File: src/rtl/operand_sequencer_pkg.sv
// Shared sizing defaults and FSM state encoding for the operand sequencer.
// No logic; constants and types only.
// Imported by the sequencer top and its table sub-module.
package operand_sequencer_pkg;

    localparam int DEF_DATA_W = 8;
    localparam int DEF_DEPTH  = 8;
    localparam int DEF_ADDR_W = 3;

    typedef enum logic {
        ST_IDLE = 1'b0,
        ST_PLAY = 1'b1
    } state_t;

endpackage

File: src/rtl/operand_table.sv
// Operand storage: DEPTH x DATA_W register array cleared by reset.
// Write lands at the clock edge; read is combinational (0 cycles).
// No flow control; the caller gates the write strobe.
module operand_table
    import operand_sequencer_pkg::*;
#(
    parameter int DATA_W = DEF_DATA_W,
    parameter int DEPTH  = DEF_DEPTH,
    parameter int ADDR_W = DEF_ADDR_W
) (
    input  logic              clock,
    input  logic              reset,
    input  logic              we,
    input  logic [ADDR_W-1:0] wr_addr,
    input  logic [DATA_W-1:0] wr_data,
    input  logic [ADDR_W-1:0] rd_addr,
    output logic [DATA_W-1:0] rd_data
);

    logic [DATA_W-1:0] mem [DEPTH];

    // Clear every entry on reset, otherwise take the gated write.
    always_ff @(posedge clock) begin
        if (reset) begin
            for (int i = 0; i < DEPTH; i++) begin
                mem[i] <= '0;
            end
        end else if (we) begin
            mem[wr_addr] <= wr_data;
        end
    end

    assign rd_data = mem[rd_addr];

endmodule

File: src/rtl/operand_sequencer.sv
// Plays a loaded operand table out over a valid/ready stream, optionally looping.
// First word is valid 1 cycle after an accepted start; then one word per transfer.
// out_ready low holds out_data and index stable; abort drops valid the next cycle.
module operand_sequencer
    import operand_sequencer_pkg::*;
#(
    parameter int DATA_W = DEF_DATA_W,
    parameter int DEPTH  = DEF_DEPTH,
    parameter int ADDR_W = DEF_ADDR_W
) (
    input  logic              clock,
    input  logic              reset,
    input  logic              wr_en,
    input  logic [ADDR_W-1:0] wr_addr,
    input  logic [DATA_W-1:0] wr_data,
    input  logic [ADDR_W:0]   len,
    input  logic              loop,
    input  logic              start,
    input  logic              abort,
    output logic [DATA_W-1:0] out_data,
    output logic              out_valid,
    input  logic              out_ready,
    output logic              busy,
    output logic              done
);

    localparam logic [ADDR_W:0] LEN_MAX = (ADDR_W+1)'(DEPTH);

    state_t            state_q, state_d;
    logic [ADDR_W-1:0] idx_q, idx_d;
    logic [ADDR_W:0]   len_q, len_d;
    logic              loop_q, loop_d;
    logic              valid_d, busy_d, done_d;
    logic              data_ld;
    logic [ADDR_W-1:0] rd_addr;
    logic [DATA_W-1:0] rd_data;
    logic [ADDR_W:0]   len_c;
    logic              last;
    logic              table_we;

    // Requests beyond the table size play the whole table once.
    assign len_c    = (len > LEN_MAX) ? LEN_MAX : len;
    // Compared in ADDR_W+1 bits so a full-table run ends at index DEPTH-1.
    assign last     = ({1'b0, idx_q} == (len_q - (ADDR_W+1)'(1)));
    // The table is frozen while a run is in progress.
    assign table_we = wr_en && (state_q == ST_IDLE);

    operand_table #(
        .DATA_W (DATA_W),
        .DEPTH  (DEPTH),
        .ADDR_W (ADDR_W)
    ) u_table (
        .clock   (clock),
        .reset   (reset),
        .we      (table_we),
        .wr_addr (wr_addr),
        .wr_data (wr_data),
        .rd_addr (rd_addr),
        .rd_data (rd_data)
    );

    // Next-state, index and output decisions; registered below.
    always_comb begin
        state_d = state_q;
        idx_d   = idx_q;
        len_d   = len_q;
        loop_d  = loop_q;
        valid_d = out_valid;
        busy_d  = busy;
        done_d  = 1'b0;
        data_ld = 1'b0;
        rd_addr = idx_q;
        case (state_q)
            ST_IDLE: begin
                if (start && !abort) begin
                    if (len_c == '0) begin
                        done_d = 1'b1;
                    end else begin
                        state_d = ST_PLAY;
                        idx_d   = '0;
                        len_d   = len_c;
                        loop_d  = loop;
                        valid_d = 1'b1;
                        busy_d  = 1'b1;
                        data_ld = 1'b1;
                        rd_addr = '0;
                    end
                end
            end
            ST_PLAY: begin
                if (abort) begin
                    state_d = ST_IDLE;
                    valid_d = 1'b0;
                    busy_d  = 1'b0;
                end else if (out_valid && out_ready) begin
                    if (!last) begin
                        idx_d   = idx_q + ADDR_W'(1);
                        rd_addr = idx_q + ADDR_W'(1);
                        data_ld = 1'b1;
                    end else if (loop_q) begin
                        idx_d   = '0;
                        rd_addr = '0;
                        data_ld = 1'b1;
                    end else begin
                        state_d = ST_IDLE;
                        valid_d = 1'b0;
                        busy_d  = 1'b0;
                        done_d  = 1'b1;
                    end
                end
            end
            default: begin
                state_d = ST_IDLE;
                valid_d = 1'b0;
                busy_d  = 1'b0;
            end
        endcase
    end

    // State and registered outputs; out_data only changes when a new word loads.
    always_ff @(posedge clock) begin
        if (reset) begin
            state_q   <= ST_IDLE;
            idx_q     <= '0;
            len_q     <= '0;
            loop_q    <= 1'b0;
            out_valid <= 1'b0;
            busy      <= 1'b0;
            done      <= 1'b0;
            out_data  <= '0;
        end else begin
            state_q   <= state_d;
            idx_q     <= idx_d;
            len_q     <= len_d;
            loop_q    <= loop_d;
            out_valid <= valid_d;
            busy      <= busy_d;
            done      <= done_d;
            if (data_ld) begin
                out_data <= rd_data;
            end
        end
    end

endmodule

File: config.mk
export PLATFORM = asap7
export DESIGN_NAME = operand_sequencer
export DESIGN_NICKNAME = d
export VERILOG_FILES = /design/src/rtl/operand_sequencer_pkg.sv /design/src/rtl/operand_table.sv /design/src/rtl/operand_sequencer.sv
export SDC_FILE = /design/constraint.sdc
export NUM_CORES = 1
export LEC_CHECK = 0
export BUFFER_PORTS_ARGS = -buffer_cell BUFx4_ASAP7_75t_R
export CORE_UTILIZATION = 50
export CORNER = TC
export CTS_CLUSTER_SIZE = 14
export DETAILED_ROUTE_END_ITERATION = 12
export PLACE_DENSITY = 0.7
export SLEW_MARGIN = 20
export SYNTH_ARGS = -nofsm -noshare
export SYNTH_HDL_FRONTEND = slang
export SYNTH_SLANG_ARGS = --single-unit
File: constraint.sdc
# times in ps, capacitances in fF
create_clock -name clock -period 1080 [get_ports clock]
set_clock_uncertainty 15 [all_clocks]
set_input_delay 216 -clock clock [delete_from_list [all_inputs] [get_ports clock]]
set_output_delay 216 -clock clock [all_outputs]
set_load 1 [all_outputs]
==> impl_metrics.toml, run 1 <==
[status]
status = "finished clean"

[synthesis]
synth_nets = 513
synth.distinct_cells = 31
ys_warn_count = 1
syn_area_um2 = 60.3
syn_avg_cell_area_um2 = 0.123
seq_area_frac_synth_pct = 40.1
synth_seq_cells = 83
synth_top_cell_by_area = "DFFHQNx1"
synth-async-reset-ratio_pct = 0
synth.most_common_cell = "INVx1"
netlist_top_cells_count = "85 x INVx1, 83 x DFFHQNx1, 68 x NAND2x1"
synth_area_leaders = "DFFHQNx1 40%, NAND2x1 9.9%, OR3x1 9.0%"
ys.flop_type = "DFFHQNx1"
synth_top_area_share_pct = 40.1
synthCells = 491

[worst_setup_path]
startpoint_type = "primary input"
crit_top_cell = "INVx1"
path_buf_inv = 3
rr_worst_depth = 9
arrival_ps = 586
worstPathCellList = "BUFx4 > INVx1 > AND4x1 > INVx1 > OR3x1 > OAI21x1 > OA21x2"
path_delay_family = "buffers and inverters"
r2r-start = "idx_q[1]$_SDFF_PP0_"
r2r_setup_slack_ps = 632
rr_endpoint = "out_data[0]$_SDFFE_PP0P_"
worstSetupPathType = "in -> reg"
cp_max_fo = 75
worstSetupEndpointType = "register"
critPathMaxStageDelay_ps = 83
cp_slowest_cell = "OR3x1"
crit_required_ps = 1115

[pwr]
p_per_area_nw_per_um2 = 2820
p_leak_nw = 62.9
peakVddDrop_mv = 1.33

[sta]
finalCriticalPeriod_ps = 551
finalSetupViolations = 0
tightestPinTransition_ps = 213
finalMaxSlewViolations = 0
fmax_ghz = 1.82
finalCritPeriodShare_pct = 51.0
worst_hold_slack_ps = 54.6
slew_headroom_pct = 33.5
rsz0062_at_grt = "false"
hold_violations = 0
tns_ps = 0

[floorplan]
die_y_um = 13.0
die-area_um2 = 169
core_area_um2 = 118
start_util_pct = 51.2
dieWidth_um = 13.0
io_pins = 33
rows = 40

[finish]
nets = 527
num-fill-cells = 624
final_cell_area_um2 = 65.4
final_layout_size_suffix_gt1_share_pct = 19.8
multi_input_area_um2 = 29.6
area_delta_synth_final_pct = 8.34
diodes = 0
layout.area.seq_um2 = 24.2

[min_path]
hold_start = "u_table.mem[0][5]$_SDFFCE_PN0P_"
hold_path_depth = 2
hp-class = "reg -> reg"
holdPathEnd = "u_table.mem[0][5]$_SDFFCE_PN0P_"

[cts]
clk_path_buf_depth = 2
cts_tree = "built"
cts-resized-gates = 0
cts_setup_buffers = 0
cts.sinks = 83
clock_latency_ps = 64
cts_root_buf = "BUFx4"
htreeDepth = 3
cts_buffers = 9
ctsHoldBuffers = 0
clk_pin_slew_ps = 24

[route]
routedWlPerCell_um = 1.91
first_iter_violations = 44
wl_um = 1130
drtPass1Iterations = 3
drc = 0
vias = 4057
antenna_left = 0
via_per_inst = 6.88

[placed_design]
postPlaceCellArea_um2 = 63.1
dp_hpwl_um = 733
port_buffers = 32
gp_congestion = 0.547

[global_route]
grt_pass1_wl_um = 1800
grt_pass1_vias = 3729
grtUsageTotal_pct = 8.41
grt_max_degree = 76
globalRoute.totalOverflow = 0

[flow_run]
drv_cap = 0
[through the flow]
stage	util [%]	worst slack (ps)	power, mW	std cells
after floorplan	-	572	0.112	491
after global placement	53.5	486	0.117	574
after detailed placement	53.5	482	0.117	574
after CTS	55.5	552	0.185	590
after global routing	55.5	517	0.188	590
final	55.5	529	0.184	590
[metal layers]
| layer | GRT usage, % | wire length (um) | vias to the layer above |
|---|---|---|---|
| M6 | 0 | 0 | 0 |
| M2 | 20.3 | 476 | 2188 |
| M5 | 2.22 | 19 | 0 |
| M1 | - | - | 1668 |
| M4 | 1.79 | 91 | 18 |
| M7 | 0 | 0 | - |
| M3 | 16.7 | 541 | 183 |
[layout make-up]
cell class / count / area share (%)
Multi-Input combinational cell: 294 / 45.2
Sequential cell: 83 / 37.0
Inverter: 85 / 5.69
Timing Repair Buffer: 32 / 5.00
Tap cell: 80 / 3.57
Clock buffer: 15 / 3.39
Clock inverter: 1 / 0.112
[worst max path at each step]
stage / from / endpoint / slack [ps] / cells past startpoint
after detailed placement: reset / u_table.mem[0][1]$_SDFFCE_PN0P_ / 482 / 7
after global placement: reset / u_table.mem[0][1]$_SDFFCE_PN0P_ / 486 / 7
after floorplan: len[0] / out_data[7]$_SDFFE_PP0P_ / 572 / 9
after CTS: reset / u_table.mem[0][0]$_SDFFCE_PN0P_ / 552 / 7
final: reset / u_table.mem[0][0]$_SDFFCE_PN0P_ / 529 / 7
after global routing: reset / u_table.mem[0][5]$_SDFFCE_PN0P_ / 517 / 7
[cells in the final DEF (no fill, tap or decap), types with 8 or more instances in the layout]
cell type / netlist / final
DFFHQNx1: 83 / 83
AND2x2: 10 / 10
OA21x2: 10 / 10
AO21x1: 61 / 61
OA31x2: 8 / 8
AOI21x1: 13 / 13
AND3x1: 10 / 10
AO33x2: 16 / 16
OR3x1: 62 / 62
BUFx4: 1 / 41
OAI21x1: 9 / 9
INVx1: 85 / 85
NAND2x1: 68 / 68
[state kept, by name (all words and copies together) (netlist names)]
name	flops
done	1
idx_q	3
loop_q	1
out_data	8
len_q	4
busy	1
u_table.mem	64
state_q	1
[report_power, final]
group	total, mW	leakage [nW]	switching (mW)	internal [mW]
clock network	0.0713	3.06	0.0316	0.0397
logic	0.0165	41.6	0.00844	0.00807
registers	0.0964	18.3	0.00216	0.0942
[worst register-to-register path, stage delays in order (launching register included)]
cell	delay, ps
DFFHQNx1	70
XNOR2x1	34
OR3x1	39
AOI21x1	17
OAI21x1	22
AOI21x1	89
AO21x1	55
NOR2x2	28
AO33x2	49
OA31x2	25
[kinds of logic (layout without fill, tap and decap cells)]
logic type	Yosys count	in the layout	share of synthesized area (%)
AND/OR/NAND/NOR	164	164	24.4
AO/OA/AOI/OAI	128	128	24.0
buffers and inverters	114	133	10.9
flip-flops	83	83	40.1
XOR/XNOR	2	2	0.580
(Power assumes the default switching activity.)
==> run 2, diff against run 1 <==
- ABC_AREA: default -> 1
- clock period: 1080 -> 570 ps (I/O delays scaled with it)
==> run 2 against run 1 <==
Count of clock-buffer cells in the layout is 3 lower. Final cell count is 1.2% higher. Sequential share of layout area is 1.0 points lower. Wire length is 12% higher. Power is 78% higher. First-iteration DRC count is 75% higher. Clock power is 58% higher. Utilization is 0.77 points higher. Global-route usage is 1.1 points higher. Non-clock buffer count is 4 higher. Synthesized area is 2.1% higher. Critical path depth is 7 higher.
==> impl_metrics.toml, run 2 <==
[status]
status = "finished clean"

[synthesis]
synth_top_cell_by_area = "DFFHQNx1"
seq_area_frac_synth_pct = 39.3
ys.flop_type = "DFFHQNx1"
synth_top_area_share_pct = 39.3
synth.most_common_cell = "INVx1"
syn_area_um2 = 61.6
netlist_top_cells_count = "94 x INVx1, 83 x DFFHQNx1, 64 x AO22x1"
synth_nets = 513
synth-async-reset-ratio_pct = 0
synthCells = 491
synth_area_leaders = "DFFHQNx1 39%, AO22x1 14%, AOI21x1 9.9%"
synth_seq_cells = 83
synth.distinct_cells = 23
syn_avg_cell_area_um2 = 0.125
ys_warn_count = 1

[cts]
ctsHoldBuffers = 0
cts.sinks = 83
cts_buffers = 9
cts_root_buf = "BUFx4"
clk_path_buf_depth = 2
cts_tree = "built"
clock_latency_ps = 67
htreeDepth = 3
clk_pin_slew_ps = 25
cts_setup_buffers = 0
cts-resized-gates = 0

[route]
drtPass1Iterations = 3
first_iter_violations = 77
wl_m2_um = 545
vias = 4220
antenna_left = 0
drc = 0
dr_wl_m3_um = 559
via_per_inst = 7.07
wl_um = 1260
dr_wl_m4_um = 134
routedWlPerCell_um = 2.11

[finish]
layout_commonest_cell = "INVx1"
final_cell_mix = "94 x INVx1, 83 x DFFHQNx1, 64 x AO22x1"
largest_reg_flops = 64
area_delta_synth_final_pct = 9.24
diodes = 0
final_layout_size_suffix_gt1_share_pct = 13.3
top_regs = "u_table.mem: 64 flops, out_data: 8 flops, len_q: 4 flops"
largest-register = "u_table.mem"
nets = 534
final_cell_area_um2 = 67.3
fin_util_pct = 56.3

[sta]
tightestPinTransition_ps = 152
finalSetupViolations = 0
fmax_ghz = 2.29
finalCritPeriodShare_pct = 76.7
worst_hold_slack_ps = 47.8
hold_violations = 0
slew_headroom_pct = 52.6
finalCriticalPeriod_ps = 437
setup_slack_ps = 133
rsz0062_at_grt = "false"
finalMaxSlewViolations = 0
tns_ps = 0

[worst_setup_path]
worstSetupEndpointType = "register"
worstSetupPathType = "reg -> reg"
cp_max_fo = 24
arrival_ps = 475
startpoint_type = "register"
crit_required_ps = 608

[floorplan]
die_y_um = 13.1
start_util_pct = 51.5
dieWidth_um = 13.1
core_area_um2 = 120
die-area_um2 = 172
rows = 40
io_pins = 33

[global_route]
grt_pass1_vias = 3833
globalRoute.totalOverflow = 0
grtUsageTotal_pct = 9.52
grt_pass1_wl_um = 1990
grt_max_degree = 33

[placed_design]
postPlaceCellArea_um2 = 65.4
pre_cts_slack_ps = 114
dp_hpwl_um = 919
port_buffers = 32
gp_congestion = 0.545

[pwr]
p_per_area_nw_per_um2 = 4860
p_leak_nw = 57.8
peakVddDrop_mv = 2.63

[flow_run]
drv_cap = 0

[min_path]
hp-class = "reg -> reg"
## run 2: worst max-delay path: stages (launching register included)
cell,delay [ps]
DFFHQNx1,77
NAND2x1,27
INVx1,13
NAND2x1,15
NAND2x1,15
NAND2x1,19
NOR2x1,24
AOI21x1,18
NAND2x1,13
AOI21x1,52
BUFx6f,47
NAND2x1,18
NAND3x1,23
AOI21x1,17
AOI21x1,17
## run 2: report_power, final
group          internal, mW  switching, mW  leakage (nW)
Combinational        0.0140         0.0188          37.2
Sequential            0.178        0.00348          18.3
Clock                0.0500         0.0625          2.26
Total                 0.242         0.0849          57.8
## run 2: final timing paths
check        depth (start not counted)  slack [ps]                   from                        to
max                                 14         133  len_q[1]$_SDFFE_PP0P_  out_data[5]$_SDFFE_PP0P_
min                                  1          48      busy$_SDFFE_PP0P_         busy$_SDFFE_PP0P_
max reg2reg                         14         133  len_q[1]$_SDFFE_PP0P_  out_data[5]$_SDFFE_PP0P_
min reg2reg                          1          48      busy$_SDFFE_PP0P_         busy$_SDFFE_PP0P_
## run 2: cell type report
class                   instances  area (um2)
multi-input cells             283        30.8
repair buffers                 36        3.73
fillers                       630        52.3
clock inverters                 4       0.365
flip-flops and latches         83        24.2
clock buffers                  12        1.44
inverters                      99        4.42
well taps                      80        2.33
## run 2: logic make-up (layout without fill, tap and decap cells)
family	Yosys count	in the layout	share of synthesized area (%)
compound gates	177	177	33.3
xor+xnor	1	1	0.284
buf+inv	125	151	10.7
flops	83	83	39.3
simple gates	105	105	16.4
## run 2: stage by stage
step,power (mW),cells
CTS,0.328,597
global route,0.336,597
floorplan,0.210,491
global placement,0.222,581
detailed placement,0.222,581
finish,0.327,597
## run 2: layer usage
layer,GRT usage [%],part of all wire [%],vias up
M5,2.10,1.7,0
M3,17.2,44,222
M6,0,0,0
M2,23.9,43,2305
M7,0,0,-
M1,-,-,1671
M4,3.65,11,22
